File: src/rtl/seg7_rd_pkg.sv
// Shared types and constants for the 7-segment scan reader: 74LS48 glyph
// patterns (abcdefg, bit 6 = segment a), the blank code and the scan FSM states.
package seg7_rd_pkg;

    localparam int unsigned SEG_W  = 7;
    localparam int unsigned CODE_W = 4;

    localparam logic [CODE_W-1:0] BLANK_CODE = 4'hF;

    localparam logic [SEG_W-1:0] GLYPH_0 = 7'b1111110;
    localparam logic [SEG_W-1:0] GLYPH_1 = 7'b0110000;
    localparam logic [SEG_W-1:0] GLYPH_2 = 7'b1101101;
    localparam logic [SEG_W-1:0] GLYPH_3 = 7'b1111001;
    localparam logic [SEG_W-1:0] GLYPH_4 = 7'b0110011;
    localparam logic [SEG_W-1:0] GLYPH_5 = 7'b1011011;
    localparam logic [SEG_W-1:0] GLYPH_6 = 7'b0011111;
    localparam logic [SEG_W-1:0] GLYPH_7 = 7'b1110000;
    localparam logic [SEG_W-1:0] GLYPH_8 = 7'b1111111;
    localparam logic [SEG_W-1:0] GLYPH_9 = 7'b1110011;
    localparam logic [SEG_W-1:0] GLYPH_A = 7'b0001101;
    localparam logic [SEG_W-1:0] GLYPH_B = 7'b0011001;
    localparam logic [SEG_W-1:0] GLYPH_C = 7'b0100011;
    localparam logic [SEG_W-1:0] GLYPH_D = 7'b1001011;
    localparam logic [SEG_W-1:0] GLYPH_E = 7'b0001111;
    localparam logic [SEG_W-1:0] GLYPH_F = 7'b0000000;

    typedef enum logic [1:0] {
        IDLE   = 2'd0,
        SETTLE = 2'd1,
        SAMPLE = 2'd2,
        HOLD   = 2'd3
    } state_e;

endpackage

File: src/rtl/seg7_glyph_dec.sv
// Combinational 74LS48 glyph decoder: 7-bit segment pattern -> {valid, code}.
module seg7_glyph_dec
    import seg7_rd_pkg::*;
(
    input  logic [SEG_W-1:0]  pat,
    output logic              valid_c,
    output logic [CODE_W-1:0] code_c
);

    // Exact-match lookup; anything outside the glyph set is flagged invalid.
    always_comb begin
        valid_c = 1'b1;
        code_c  = BLANK_CODE;
        case (pat)
            GLYPH_0: code_c = 4'h0;
            GLYPH_1: code_c = 4'h1;
            GLYPH_2: code_c = 4'h2;
            GLYPH_3: code_c = 4'h3;
            GLYPH_4: code_c = 4'h4;
            GLYPH_5: code_c = 4'h5;
            GLYPH_6: code_c = 4'h6;
            GLYPH_7: code_c = 4'h7;
            GLYPH_8: code_c = 4'h8;
            GLYPH_9: code_c = 4'h9;
            GLYPH_A: code_c = 4'hA;
            GLYPH_B: code_c = 4'hB;
            GLYPH_C: code_c = 4'hC;
            GLYPH_D: code_c = 4'hD;
            GLYPH_E: code_c = 4'hE;
            GLYPH_F: code_c = 4'hF;
            default: valid_c = 1'b0;
        endcase
    end

endmodule

File: src/rtl/seg7_scan_reader.sv
// Reader for a multiplexed 7-segment bus: synchronizes the bus, waits for each
// digit select to settle, decodes the glyph, filters it over several scans and
// publishes stable codes with an update strobe.
// Optional build macro SEG7_RD_ZERO_RESTORE_EN: republish ripple-blanked
// leading digits as 0.
module seg7_scan_reader
    import seg7_rd_pkg::*;
#(
    parameter int unsigned NUM_DIGITS   = 4,
    parameter int unsigned SETTLE_CYC   = 4,
    parameter int unsigned STABLE_SCANS = 2
) (
    input  logic                       clk,
    input  logic                       rst,
    input  logic                       seg_a,
    input  logic                       seg_b,
    input  logic                       seg_c,
    input  logic                       seg_d,
    input  logic                       seg_e,
    input  logic                       seg_f,
    input  logic                       seg_g,
    input  logic [NUM_DIGITS-1:0]      dig_en_n,
    output logic [4*NUM_DIGITS-1:0]    bcd_out,
    output logic                       upd_valid,
    output logic [2:0]                 upd_idx,
    output logic [NUM_DIGITS-1:0]      pat_err,
    output logic                       sel_err
);

    localparam int unsigned IDX_W  = 3;
    localparam int unsigned CNT_W  = 8;
    localparam int unsigned RUN_W  = 4;
    localparam int unsigned LOWC_W = 4;

    // Synchronizer stages
    logic [SEG_W-1:0]      seg_s1_q, seg_s1_d, seg_s2_q, seg_s2_d;
    logic [NUM_DIGITS-1:0] en_s1_q, en_s1_d, en_s2_q, en_s2_d;

    // FSM and filter state
    state_e                             state_q, state_d;
    logic [CNT_W-1:0]                   cnt_q, cnt_d;
    logic [IDX_W-1:0]                   cur_idx_q, cur_idx_d;
    logic [NUM_DIGITS-1:0]              en_lat_q, en_lat_d;
    logic [NUM_DIGITS-1:0][CODE_W-1:0]  cand_q, cand_d;
    logic [NUM_DIGITS-1:0][RUN_W-1:0]   run_q, run_d;
    logic [NUM_DIGITS-1:0][CODE_W-1:0]  bcd_q, bcd_d;
    logic [NUM_DIGITS-1:0]              pat_q, pat_d;
    logic                               upd_valid_q, upd_valid_d;
    logic [IDX_W-1:0]                   upd_idx_q, upd_idx_d;
    logic                               sel_err_q, sel_err_d;

    // Combinational helpers
    logic                dec_valid_c;
    logic [CODE_W-1:0]   dec_code_c;
    logic [LOWC_W-1:0]   low_cnt;
    logic [IDX_W-1:0]    low_idx;
    logic                en_chg;
    logic                take_entry;
    logic [CODE_W-1:0]   cur_cand, cur_bcd, new_cand, pub_code;
    logic [RUN_W-1:0]    cur_run, new_run;
    logic                do_pub;
`ifdef SEG7_RD_ZERO_RESTORE_EN
    logic                hi_ok, lo_nb;
`endif

    seg7_glyph_dec u_dec (
        .pat     (seg_s2_q),
        .valid_c (dec_valid_c),
        .code_c  (dec_code_c)
    );

    // Two-flop synchronizer inputs
    always_comb begin
        seg_s1_d = {seg_a, seg_b, seg_c, seg_d, seg_e, seg_f, seg_g};
        seg_s2_d = seg_s1_q;
        en_s1_d  = dig_en_n;
        en_s2_d  = en_s1_q;
    end

    // Synchronizer flops; enables reset to "none selected"
    always_ff @(posedge clk or posedge rst) begin
        if (rst) begin
            seg_s1_q <= '0;
            seg_s2_q <= '0;
            en_s1_q  <= '1;
            en_s2_q  <= '1;
        end else begin
            seg_s1_q <= seg_s1_d;
            seg_s2_q <= seg_s2_d;
            en_s1_q  <= en_s1_d;
            en_s2_q  <= en_s2_d;
        end
    end

    // Count active (low) enables and locate the selected digit
    always_comb begin
        low_cnt = '0;
        low_idx = '0;
        for (int unsigned i = 0; i < NUM_DIGITS; i++) begin
            if (!en_s2_q[i]) begin
                low_cnt = low_cnt + LOWC_W'(1);
                low_idx = IDX_W'(i);
            end
        end
        en_chg = (en_s2_q != en_lat_q);
    end

    // Pick out the filter state of the digit being scanned
    always_comb begin
        cur_cand = BLANK_CODE;
        cur_bcd  = BLANK_CODE;
        cur_run  = '0;
        for (int unsigned i = 0; i < NUM_DIGITS; i++) begin
            if (cur_idx_q == IDX_W'(i)) begin
                cur_cand = cand_q[i];
                cur_bcd  = bcd_q[i];
                cur_run  = run_q[i];
            end
        end
    end

    // Stability filter and publish decision for the current sample
    always_comb begin
        new_cand = cur_cand;
        new_run  = cur_run;
        if (!dec_valid_c) begin
            new_run = '0;
        end else if (dec_code_c == cur_cand) begin
            new_run = (cur_run == RUN_W'(STABLE_SCANS)) ? cur_run : cur_run + RUN_W'(1);
        end else begin
            new_cand = dec_code_c;
            new_run  = RUN_W'(1);
        end

        pub_code = new_cand;
`ifdef SEG7_RD_ZERO_RESTORE_EN
        // Blank digit becomes 0 when everything above is blank/0 and something below is shown
        hi_ok = 1'b1;
        lo_nb = 1'b0;
        for (int unsigned i = 0; i < NUM_DIGITS; i++) begin
            if (IDX_W'(i) > cur_idx_q) begin
                if (bcd_q[i] != BLANK_CODE && bcd_q[i] != CODE_W'(0)) hi_ok = 1'b0;
            end else if (IDX_W'(i) < cur_idx_q) begin
                if (bcd_q[i] != BLANK_CODE) lo_nb = 1'b1;
            end
        end
        if (new_cand == BLANK_CODE && hi_ok && lo_nb) pub_code = CODE_W'(0);
`endif

        do_pub = dec_valid_c && (new_run == RUN_W'(STABLE_SCANS)) && (pub_code != cur_bcd);
    end

    // Next-state, filter update and output computation
    always_comb begin
        state_d     = state_q;
        cnt_d       = cnt_q;
        cur_idx_d   = cur_idx_q;
        en_lat_d    = en_lat_q;
        cand_d      = cand_q;
        run_d       = run_q;
        bcd_d       = bcd_q;
        pat_d       = pat_q;
        upd_valid_d = 1'b0;
        upd_idx_d   = upd_idx_q;
        sel_err_d   = 1'b0;
        take_entry  = 1'b0;

        case (state_q)
            IDLE: take_entry = en_chg;
            SETTLE: begin
                if (en_chg) begin
                    take_entry = 1'b1;
                end else if (cnt_q == CNT_W'(SETTLE_CYC - 1)) begin
                    state_d = SAMPLE;
                end else begin
                    cnt_d = cnt_q + CNT_W'(1);
                end
            end
            SAMPLE: begin
                state_d = HOLD;
                for (int unsigned i = 0; i < NUM_DIGITS; i++) begin
                    if (cur_idx_q == IDX_W'(i)) begin
                        cand_d[i] = new_cand;
                        run_d[i]  = new_run;
                        if (!dec_valid_c) pat_d[i] = 1'b1;
                        if (do_pub) bcd_d[i] = pub_code;
                    end
                end
                if (do_pub) begin
                    upd_valid_d = 1'b1;
                    upd_idx_d   = cur_idx_q;
                end
            end
            HOLD: take_entry = en_chg;
            default: state_d = IDLE;
        endcase

        // Common reaction to a new enable vector
        if (take_entry) begin
            en_lat_d = en_s2_q;
            cnt_d    = '0;
            if (low_cnt == LOWC_W'(0)) begin
                state_d = IDLE;
            end else if (low_cnt == LOWC_W'(1)) begin
                state_d   = SETTLE;
                cur_idx_d = low_idx;
            end else begin
                state_d   = IDLE;
                sel_err_d = 1'b1;
            end
        end
    end

    // FSM state register
    always_ff @(posedge clk or posedge rst) begin
        if (rst) state_q <= IDLE;
        else     state_q <= state_d;
    end

    // Datapath and output registers
    always_ff @(posedge clk or posedge rst) begin
        if (rst) begin
            cnt_q       <= '0;
            cur_idx_q   <= '0;
            en_lat_q    <= '1;
            cand_q      <= {NUM_DIGITS{BLANK_CODE}};
            run_q       <= '0;
            bcd_q       <= {NUM_DIGITS{BLANK_CODE}};
            pat_q       <= '0;
            upd_valid_q <= 1'b0;
            upd_idx_q   <= '0;
            sel_err_q   <= 1'b0;
        end else begin
            cnt_q       <= cnt_d;
            cur_idx_q   <= cur_idx_d;
            en_lat_q    <= en_lat_d;
            cand_q      <= cand_d;
            run_q       <= run_d;
            bcd_q       <= bcd_d;
            pat_q       <= pat_d;
            upd_valid_q <= upd_valid_d;
            upd_idx_q   <= upd_idx_d;
            sel_err_q   <= sel_err_d;
        end
    end

    assign bcd_out   = bcd_q;
    assign upd_valid = upd_valid_q;
    assign upd_idx   = upd_idx_q;
    assign pat_err   = pat_q;
    assign sel_err   = sel_err_q;

endmodule

File: config.mk
export PLATFORM = asap7
export DESIGN_NAME = seg7_scan_reader
export DESIGN_NICKNAME = d
export VERILOG_FILES = /design/src/rtl/seg7_rd_pkg.sv /design/src/rtl/seg7_glyph_dec.sv /design/src/rtl/seg7_scan_reader.sv
export SDC_FILE = /design/constraint.sdc
export NUM_CORES = 1
export LEC_CHECK = 0
export ABC_CLOCK_PERIOD_IN_PS = 450
export BUFFER_PORTS_ARGS = -buffer_cell BUFx2_ASAP7_75t_R
export CORE_MARGIN = 1
export CORE_UTILIZATION = 25
export CORNER = BC
export CTS_CLUSTER_DIAMETER = 30
export DETAILED_ROUTE_END_ITERATION = 12
export PLACE_DENSITY = 0.39
export SETUP_SLACK_MARGIN = 30.0
export SLEW_MARGIN = 5
export SYNTH_ARGS = -nofsm -noshare
export SYNTH_HDL_FRONTEND = slang
export SYNTH_SLANG_ARGS = --single-unit
File: constraint.sdc
# times in ps, capacitances in fF
create_clock -name clk -period 450 [get_ports clk]
set_input_delay 90 -clock clk [delete_from_list [all_inputs] [get_ports clk]]
set_output_delay 90 -clock clk [all_outputs]
set_load 3 [all_outputs]
==> results of run 1 <==
==> through the flow <==
step	area [µm²]	setup slack [ps]	hold WS, ps	power [W]
3_5_place_dp	88.1	71.8	31.3	0.000403
4_1_cts	90.2	70.9	29.7	0.000627
2_1_floorplan	84.6	64.7	30.8	0.000391
5_1_grt	90.2	57.2	30.3	0.000647
3_3_place_gp	88.1	76.3	30.9	0.000403
6_report	90.2	63.0	30.0	0.000621
==> layer usage <==
metal	share of wire	up-vias	wire length, µm	track usage
M7	0	-	0	0
M6	0	0	0	0
M5	0.022	0	41	0.0167
M4	0.055	37	100	0.0151
M3	0.49	233	896	0.109
M2	0.43	3273	786	0.133
M1	-	2088	-	-
==> worst register-to-register path, stage by stage, from the launching register on <==
cell and delay [ps]:
DFFASRHQNx1 84, INVx1 37, AND5x1 29, OR4x1 28, OR4x1 55, NAND2x1 28
AOI221x1 19, OR4x1 53, AND5x1 35, AOI21x1 10
==> kinds of logic (layout without fill, tap and decap cells) <==
kind of cell | after synthesis | in the layout
AO/OA/AOI/OAI | 123 | 123
other | 2 | 95
buffers and inverters | 114 | 136
adder cells (fa/ha/maj) | 1 | 1
flip-flops | 94 | 94
XOR/XNOR | 19 | 19
AND/OR/NAND/NOR | 220 | 220
==> cell type report <==
cell class,instances,share of cell area
Multi-Input combinational cell,363,0.419
Sequential cell,94,0.395
Tie cell,95,0.0461
Tap cell,132,0.0427
Inverter,78,0.0380
Timing Repair Buffer,42,0.0356
Clock buffer,15,0.0226
Clock inverter,1,0.000808
==> flip-flops by register name (all words and copies together), names as in the netlist <==
register   cells
cand_q        16
en_s1_q        4
run_q         16
state_q        2
sel_err        1
cur_idx_q      2
seg_s2_q       7
upd_valid      1
en_lat_q       4
bcd_out       16
seg_s1_q       7
upd_idx        2
pat_err        4
en_s2_q        4
cnt_q          8
==> path summary, 6_finish.rpt <==
| kind | slack, ps | to | cells past startpoint |
|---|---|---|---|
| worst min-delay path | 30 | seg_s2_q[4]$_DFF_PP0_ | 1 |
| worst max-delay path | 63 | bcd_out[7]$_DFFE_PP1P_ | 9 |
| min in group asynchronous | 63 | state_q[1]$_DFFE_PP0P_ | 2 |
| worst min register to register | 30 | seg_s2_q[4]$_DFF_PP0_ | 1 |
| worst max register to register | 63 | bcd_out[7]$_DFFE_PP1P_ | 9 |
| max in group asynchronous | 273 | bcd_out[12]$_DFFE_PP1P_ | 3 |
==> power by group through the flow <==
stage                     Clock, W  Combinational [W]  Sequential (W)
after floorplan                  0           0.000180        0.000211
after global placement           0           0.000184        0.000219
after detailed placement         0           0.000184        0.000219
after CTS                 0.000229           0.000184        0.000213
after global routing      0.000240           0.000193        0.000214
final                     0.000223           0.000184        0.000213
==> cells in the final DEF (no fill, tap or decap), drive strengths merged, types with 13 or more instances in the layout <==
master / synthesis / final
DFFASRHQN: 94 / 94
TIEHI: 1 / 94
INV: 78 / 79
BUF: 36 / 57
NAND2: 52 / 52
AO21: 43 / 43
AND2: 32 / 32
OA21: 28 / 28
NOR2: 28 / 28
OA211: 23 / 23
OR4: 21 / 21
AND3: 19 / 19
AND5: 17 / 17
AND4: 16 / 16
OR3: 13 / 13
==> summary.txt, run 1 <==
status = complete, no violations
Cell Area, Synth = 80.6 µm²
PostCTS Resize Cnt = 0
most used cell, CP = OR4x1
reg2reg start = seg_s2_q[6]$_DFF_PP0_
deepest clock path buffer count = 2
XOR/XNOR Fraction of Synth Area = 0.0382
Leakage = 46.2 nW
Inst Count DP = 804
Synth async-reset ratio = 1.00
first-pass GRT wire length = 2790 µm
cell family with the largest share of critical-path delay = simple AND/OR/NAND/NOR gates
crit start category = flop
Worst setup EP type = flop
Core Region = 319 µm²
Ports = 38
adder-cell share of the synthesized area = 0.00163
crit path from = seg_s2_q[6]$_DFF_PP0_
CTS tree = built
Tightest Pin Transition = 141 ps
Die Y = 20.0 µm
largest area contributor in the netlist = DFFASRHQNx1
RSZ-0062 raised after global routing = false
most common cell in the netlist = DFFASRHQNx1
Rows = 66
Slew Limit Fails = 0
Final #Nets = 696
Die ar. = 398 µm²
Final Skew = 4.12 ps
#FFs+latches synth = 94
Core Util, Final = 0.283
Routed Wire Length = 1820 µm
post-synthesis simple-gate area fraction = 0.265
Crit Path Class = reg2reg
Crit path largest cell delay = 84 ps
layout overhead on the synthesized area = 12.0%
Flop pwr share = 0.343
Fmax = 2580 MHz
# port buffers = 36
Final Hold Vio Count = 0
CTS Hold Bufs = 0
Psw = 0.000229 W
share of layout cells above drive strength 1 = 0.263
initial core utilization = 0.253
synthesized netlist cell count = 573
Sw Share = 0.368
slowest CP cell = DFFASRHQNx1
setup_tns = 0 ps
CP Buf/Inv Count = 1
WL/cell = 2.22 µm
Hold Startpoint = seg_s1_q[4]$_DFF_PP0_
postcts setup bufs = 0
Peak supply drop = 1.48 mV
Max Cap Violations = 0
Reg area = 35.6 µm²
pin count of the biggest net entering global routing = 35
vias per cell = 6.87
Combinational Power Share = 0.297
Synth area leaders = DFFASRHQNx1 44%, NAND2x1 5.5%, AO21x1 4.5%
Layout fillers = 1488
Initial DRC Count = 101
H-tree depth = 3
largest family of logic cells by synthesized area = simple AND/OR/NAND/NOR gates
min Tclk post-route = 387 ps
Main synth FF type = DFFASRHQNx1
Rel. slew slack = 0.559
Clock Power Share = 0.360
P_int = 0.000392 W
PD cells = 6880 nW/µm²
Worst Path Max Fanout = 16
Worst-Skew Late Latency = 52 ps
Worst EP required = 489 ps
CP arrival = 426 ps
Syn. warnings = 1
DIE WIDTH = 20.0 µm
TritonCTS Sinks = 94
Detailed Routing Iterations Pass 1 = 4
number of routed nets with antenna violations = 0
total CTS buffers = 9
final period utilization = 0.860
HP Class = reg2reg
GRT Residual Overflow = 0
compound-cell area share of the yosys netlist = 0.165
syn_area_per_cell = 0.141 µm²
vias in the first global route = 5046
total number of vias = 5631
Unique masters post-synth = 44
multi-input logic area = 37.8 µm²
Final setup viols = 0
all-layer global routing usage = 0.0559
ant diodes = 0
GPL Wtd Cong = 0.551
crit path cell chain = INVx1 -> AND5x1 -> OR4x1 -> OR4x1 -> NAND2x1 -> AOI221x1 -> OR4x1 -> AND5x1 -> AOI21x1
sequential-to-total area share from yosys stat = 0.442
CTS clk-pin slew, worst paths = 19 ps
fin cells = 820
Post-synth top cells = 94 x DFFASRHQNx1, 78 x INVx1, 51 x NAND2x1
# DRC = 0
hpwl dp = 1300 µm
post-synth top area share = 0.442
CTS root buf = BUFx4
(Power assumes the default switching activity.)
==> run 2, diff against run 1 <==
ABC_CLOCK_PERIOD_IN_PS = 360   (was 450)
TNS_END_PERCENT = 30   (was not set)
clock period = 360 ps   (was 450 ps; I/O delays follow)
==> summary.txt, run 2 (synthesized netlist as in run 1, its figures left out) <==
final period utilization = 0.893 (was 0.860)
DIE WIDTH = 20.0 µm (unchanged)
GRT Residual Overflow = 0 (unchanged)
Die ar. = 398 µm² (unchanged)
CTS clk-pin slew, worst paths = 22 ps (was 19 ps)
TritonCTS Sinks = 94 (unchanged)
worst setup margin = 38.3 ps (was 63.0 ps)
Routed Wire Length = 1820 µm (about the same)
Tot Pwr = 0.000722 W (was 0.000621 W)
CP arrival = 360 ps (was 426 ps)
most frequent cells in the layout = 94 x DFFASRHQNx1, 94 x TIEHIx1, 76 x INVx1, 51 x NAND2x1, 41 x AO21x1 (was 94 x DFFASRHQNx1, 94 x TIEHIx1, 77 x INVx1, 51 x NAND2x1, 41 x AO21x1)
Core Region = 319 µm² (unchanged)
Die Y = 20.0 µm (unchanged)
PD cells = 7850 nW/µm² (was 6880 nW/µm²)
RSZ-0062 raised after global routing = false (unchanged)
deepest clock path buffer count = 2 (unchanged)
CTS tree = built (unchanged)
first-pass GRT wire length = 2810 µm (was 2790 µm)
Final Hold Vio Count = 0 (unchanged)
Max Cap Violations = 0 (unchanged)
pre-CTS setup slack = 10.8 ps (was 71.8 ps)
Crit Path Class = reg2reg (unchanged)
WL/cell = 2.16 µm (was 2.22 µm)
CTS root buf = BUFx4 (unchanged)
pin count of the biggest net entering global routing = 52 (was 35)
final hold slack = 17.8 ps (was 30.0 ps)
CP Buf/Inv Count = 1 (unchanged)
Initial DRC Count = 155 (was 101)
HP Class = in2reg (was reg2reg)
GPL Wtd Cong = 0.558 (was 0.551)
# DRC = 0 (unchanged)
Post-Place Cell Area = 88.8 µm² (was 88.1 µm²)
Tightest Pin Transition = 121 ps (was 141 ps)
min Tclk post-route = 322 ps (was 387 ps)
number of routed nets with antenna violations = 0 (unchanged)
Final setup viols = 0 (unchanged)
ant diodes = 0 (unchanged)
# port buffers = 36 (unchanged)
total CTS buffers = 9 (unchanged)
Fmax = 3110 MHz (was 2580 MHz)
Worst-Skew Late Latency = 51 ps (was 52 ps)
hpwl dp = 1300 µm (about the same)
Peak supply drop = 2.13 mV (was 1.48 mV)
crit path cell chain = BUFx4f -> NOR3x1 -> AND2x2 -> OR4x1 -> OR4x2 -> NAND2x2 -> AO32x2 -> AND3x4 -> AND4x2 -> OA21x2 (was INVx1 -> AND5x1 -> OR4x1 -> OR4x1 -> NAND2x1 -> AOI221x1 -> OR4x1 -> AND5x1 -> AOI21x1)
all-layer global routing usage = 0.0556 (was 0.0559)
Worst EP required = 398 ps (was 489 ps)
Worst Path Max Fanout = 18 (was 16)
Ports = 38 (unchanged)
H-tree depth = 3 (unchanged)
vias in the first global route = 5174 (was 5046)
Final #Nets = 718 (was 696)
vias per cell = 6.86 (was 6.87)
Rows = 66 (unchanged)
Final Cell Area = 91.9 µm² (was 90.2 µm²)
share of layout cells above drive strength 1 = 0.289 (was 0.263)
Slew Limit Fails = 0 (unchanged)
initial core utilization = 0.253 (unchanged)
setup_tns = 0 ps (unchanged)
status = complete, no violations (unchanged)
Detailed Routing Iterations Pass 1 = 4 (unchanged)
Rel. slew slack = 0.623 (was 0.559)
crit start category = flop (unchanged)
layout overhead on the synthesized area = 14.1% (was 12.0%)
total number of vias = 5768 (was 5631)
Crit path largest cell delay = 44 ps (was 84 ps)
slowest CP cell = DFFASRHQNx1 (unchanged)
Leakage = 48.0 nW (was 46.2 nW)
CTS Hold Bufs = 0 (unchanged)
Final Skew = 4.44 ps (was 4.12 ps)
cell family with the largest share of critical-path delay = simple AND/OR/NAND/NOR gates (unchanged)
Worst setup EP type = flop (unchanged)
Worst R2R Setup Slack = 38 ps (was 63 ps)
## run 2: layout make-up
cell class                      count  area, µm²
Fill cell                        1477        227
Multi-Input combinational cell    364       38.0
Sequential cell                    94       35.6
Timing Repair Buffer               63       5.45
Tie cell                           95       4.16
Tap cell                          132       3.85
Inverter                           78       3.44
Clock buffer                       10      0.991
Clock inverter                      5      0.423
## run 2: path summary, 6_finish.rpt
path,start,to,cells past startpoint
hold reg to reg,seg_s1_q[6]$_DFF_PP0_,seg_s2_q[6]$_DFF_PP0_,1
hold / removal,dig_en_n[3],en_s1_q[3]$_DFF_PP1_,1
setup reg to reg,seg_s2_q[5]$_DFF_PP0_,upd_idx[1]$_DFFE_PP0P_,10
setup / recovery,seg_s2_q[5]$_DFF_PP0_,upd_idx[1]$_DFFE_PP0P_,10
max in group asynchronous,rst,bcd_out[4]$_DFFE_PP1P_,3
min in group asynchronous,rst,pat_err[2]$_DFFE_PP0P_,2
## run 2: power by group
group	internal, W	switching, W
combinational	0.000103	0.000147
sequential	0.000251	0.00000623
clock	0.0000727	0.000142
total	0.000426	0.000295
## run 2: what timing repair did
action                     in CTS  in global routing
pin swaps                       0                  4
setup buffers                   7                  6
gates cloned                    0                  1
gates resized for setup         3                  4
setup endpoints to repair      23                 22
## run 2: layer usage
layer  track usage  wire [µm]  share of wire
M2           0.134        777           0.43
M3           0.108        879           0.48
M6               0          0              0
M4          0.0145        116          0.064
M5          0.0149         42          0.023
M7               0          0              0
## run 2: per-stage QoR
step | cells | utilization
floorplan | 666 | -
global placement | 812 | 0.279
detailed placement | 812 | 0.279
CTS | 834 | 0.286
global route | 841 | 0.289
finish | 841 | 0.289
==> run 3, diff against run 2 <==
REMOVE_ABC_BUFFERS = 1   (was not set)
==> summary.txt, run 3 (synthesized netlist as in run 1, its figures left out) <==
H-tree depth = 3 (unchanged)
Worst EP required = 398 ps (about the same)
initial core utilization = 0.253 (unchanged)
final period utilization = 0.896 (was 0.893)
GRT Residual Overflow = 0 (unchanged)
status = complete, no violations (unchanged)
CTS root buf = BUFx4 (unchanged)
Rel. slew slack = 0.512 (was 0.623)
# port buffers = 36 (unchanged)
Detailed Routing Iterations Pass 1 = 4 (unchanged)
Routed Wire Length = 1860 µm (was 1820 µm)
share of layout cells above drive strength 1 = 0.295 (was 0.289)
Layout fillers = 1516 (was 1477)
Combinational Power Share = 0.338 (was 0.347)
layout overhead on the synthesized area = 15.0% (was 14.1%)
Rows = 66 (unchanged)
Final Hold Vio Count = 0 (unchanged)
Die Y = 20.0 µm (unchanged)
ant diodes = 0 (unchanged)
Slew Limit Fails = 0 (unchanged)
Initial DRC Count = 151 (was 155)
Worst-Skew Late Latency = 51 ps (about the same)
total number of vias = 5788 (was 5768)
number of routed nets with antenna violations = 0 (unchanged)
CTS clk-pin slew, worst paths = 23 ps (was 22 ps)
HP Class = in2reg (unchanged)
vias in the first global route = 5259 (was 5174)
Core Region = 319 µm² (unchanged)
Clock Power Share = 0.325 (was 0.297)
DIE WIDTH = 20.0 µm (unchanged)
Die ar. = 398 µm² (unchanged)
first-pass GRT wire length = 2870 µm (was 2810 µm)
hpwl dp = 1350 µm (was 1300 µm)
worst hold endpoint = seg_s1_q[0]$_DFF_PP0_ (was en_s1_q[3]$_DFF_PP1_)
Crit path largest cell delay = 60 ps (was 44 ps)
CP arrival = 360 ps (about the same)
Psw = 0.000297 W (was 0.000295 W)
Max Cap Violations = 0 (unchanged)
GPL Wtd Cong = 0.532 (was 0.558)
Core Util, Final = 0.291 (was 0.289)
Worst R2R Setup Slack = 37 ps (was 38 ps)
CTS Hold Bufs = 0 (unchanged)
Reg2Reg Depth = 10 (unchanged)
min Tclk post-route = 323 ps (was 322 ps)
vias per cell = 6.83 (was 6.86)
TritonCTS Sinks = 94 (unchanged)
Sw Share = 0.389 (was 0.409)
RSZ-0062 raised after global routing = false (unchanged)
Final Skew = 4.20 ps (was 4.44 ps)
Ports = 38 (unchanged)
Final setup viols = 0 (unchanged)
Final #Nets = 723 (was 718)
Flop pwr share = 0.337 (was 0.356)
crit start category = flop (unchanged)
most frequent cells in the layout = 94 x DFFASRHQNx1, 94 x TIEHIx1, 76 x INVx1, 51 x NAND2x1, 41 x AO21x1 (unchanged)
total CTS buffers = 9 (unchanged)
R2R Path End = bcd_out[10]$_DFFE_PP1P_ (was upd_idx[1]$_DFFE_PP0P_)
Crit Path Class = reg2reg (unchanged)
most used cell, CP = AND4x2
crit path cell chain = BUFx3 -> OR4x1 -> OR3x1 -> AND4x2 -> XNOR2x2 -> AO32x1 -> AO32x2 -> AND3x4 -> AND4x2 -> OA21x2 (was BUFx4f -> NOR3x1 -> AND2x2 -> OR4x1 -> OR4x2 -> NAND2x2 -> AO32x2 -> AND3x4 -> AND4x2 -> OA21x2)
Peak supply drop = 2.11 mV (was 2.13 mV)
reg2reg start = seg_s2_q[0]$_DFF_PP0_ (was seg_s2_q[5]$_DFF_PP0_)
Hold Startpoint = seg_g (was dig_en_n[3])
P_int = 0.000466 W (was 0.000426 W)
deepest clock path buffer count = 2 (unchanged)
pin count of the biggest net entering global routing = 39 (was 52)
Tightest Pin Transition = 156 ps (was 121 ps)
Worst Path Max Fanout = 15 (was 18)
slowest CP cell = DFFASRHQNx1 (unchanged)
CTS tree = built (unchanged)
WL/cell = 2.20 µm (was 2.16 µm)
setup_tns = 0 ps (unchanged)
Worst setup EP type = flop (unchanged)
Post-Place Cell Area = 89.2 µm² (was 88.8 µm²)
Final Cell Area = 92.6 µm² (was 91.9 µm²)
WHS Path Cells = 1 (unchanged)
all-layer global routing usage = 0.0567 (was 0.0556)
Leakage = 48.8 nW (was 48.0 nW)
Fmax = 3100 MHz (was 3110 MHz)
# DRC = 0 (unchanged)
PD cells = 8240 nW/µm² (was 7850 nW/µm²)
==> run 3: changes by cell type in the layout (fill, tap and decap cells not counted) <==
cell | previous run | this run
BUFx3 | 18 | 25
BUFx12 | 0 | 2
BUFx5 | 1 | 0
BUFx6f | 7 | 6
INVx3 | 3 | 2
INVx4 | 0 | 1
INVx5 | 2 | 1
==> run 3: power groups by stage <==
stage | clock, W | sequential, W | combinational (W)
after CTS | 0.000257 | 0.000257 | 0.000250
after global placement | 0 | 0.000267 | 0.000245
after detailed placement | 0 | 0.000267 | 0.000244
final | 0.000248 | 0.000257 | 0.000258
after floorplan | 0 | 0.000283 | 0.000190
after global routing | 0.000268 | 0.000258 | 0.000271
==> run 3: critical path, delay by kind of cell, from the launching register on <==
| kind | cells | cell delay, ps |
|---|---|---|
| compound gates | 3 | 64 |
| xor+xnor | 1 | 22 |
| buf+inv | 1 | 22 |
| flops | 1 | 60 |
| simple gates | 5 | 135 |
==> run 3: worst max-delay path by stage <==
stage                                   startpoint                      end  slack [ps]  cells past startpoint
after global routing         seg_s2_q[0]$_DFF_PP0_  bcd_out[10]$_DFFE_PP1P_          30                     10
final                        seg_s2_q[0]$_DFF_PP0_  bcd_out[10]$_DFFE_PP1P_          37                     10
after global placement       seg_s2_q[0]$_DFF_PP0_  bcd_out[15]$_DFFE_PP1P_          15                      9
after CTS                    seg_s2_q[4]$_DFF_PP0_  bcd_out[12]$_DFFE_PP1P_          30                     10
after detailed placement     seg_s2_q[6]$_DFF_PP0_   bcd_out[3]$_DFFE_PP1P_           9                      9
after floorplan           cur_idx_q[0]$_DFFE_PP0P_  bcd_out[10]$_DFFE_PP1P_         -28                      8
==> run 3: cell type report <==
class                      count  area [µm²]  area share
timing repair buffer          68        5.80      0.0626
clock buffer                  12        1.46      0.0157
clock inverter                 4       0.335     0.00362
sequential                    94        35.6       0.385
tie                           95        4.16      0.0449
multi-input combinational    364        38.0       0.410
tap                          132        3.85      0.0416
inverter                      78        3.44      0.0371
==> run 3: timing repair <==
item                                   in CTS  in global routing
resized for setup                           3                  2
endpoints found under the hold margin       0                  0
setup endpoints to repair                  23                 22
setup buffers                               6                  8
gates cloned                                0                  1
pin swaps                                   0                  9
==> run 3: through the flow <==
| step | std cells | worst slack, ps | total power, W | hold WS [ps] |
|---|---|---|---|---|
| floorplan | 630 | -27.6 | 0.000473 | 30.8 |
| global placement | 816 | 14.9 | 0.000512 | 30.9 |
| detailed placement | 816 | 9.41 | 0.000511 | 31.3 |
| CTS | 838 | 30.2 | 0.000765 | 14.7 |
| global route | 847 | 30.0 | 0.000797 | 12.6 |
| finish | 847 | 37.3 | 0.000763 | 17.4 |
==> run 3: metal layers <==
layer | vias to the layer above | global-route usage | routed length, µm
M2 | 3386 | 0.138 | 815
M3 | 225 | 0.111 | 909
M5 | 0 | 0.0145 | 41
M1 | 2144 | - | -
M6 | 0 | 0 | 0
M7 | - | 0 | 0
M4 | 33 | 0.0128 | 95
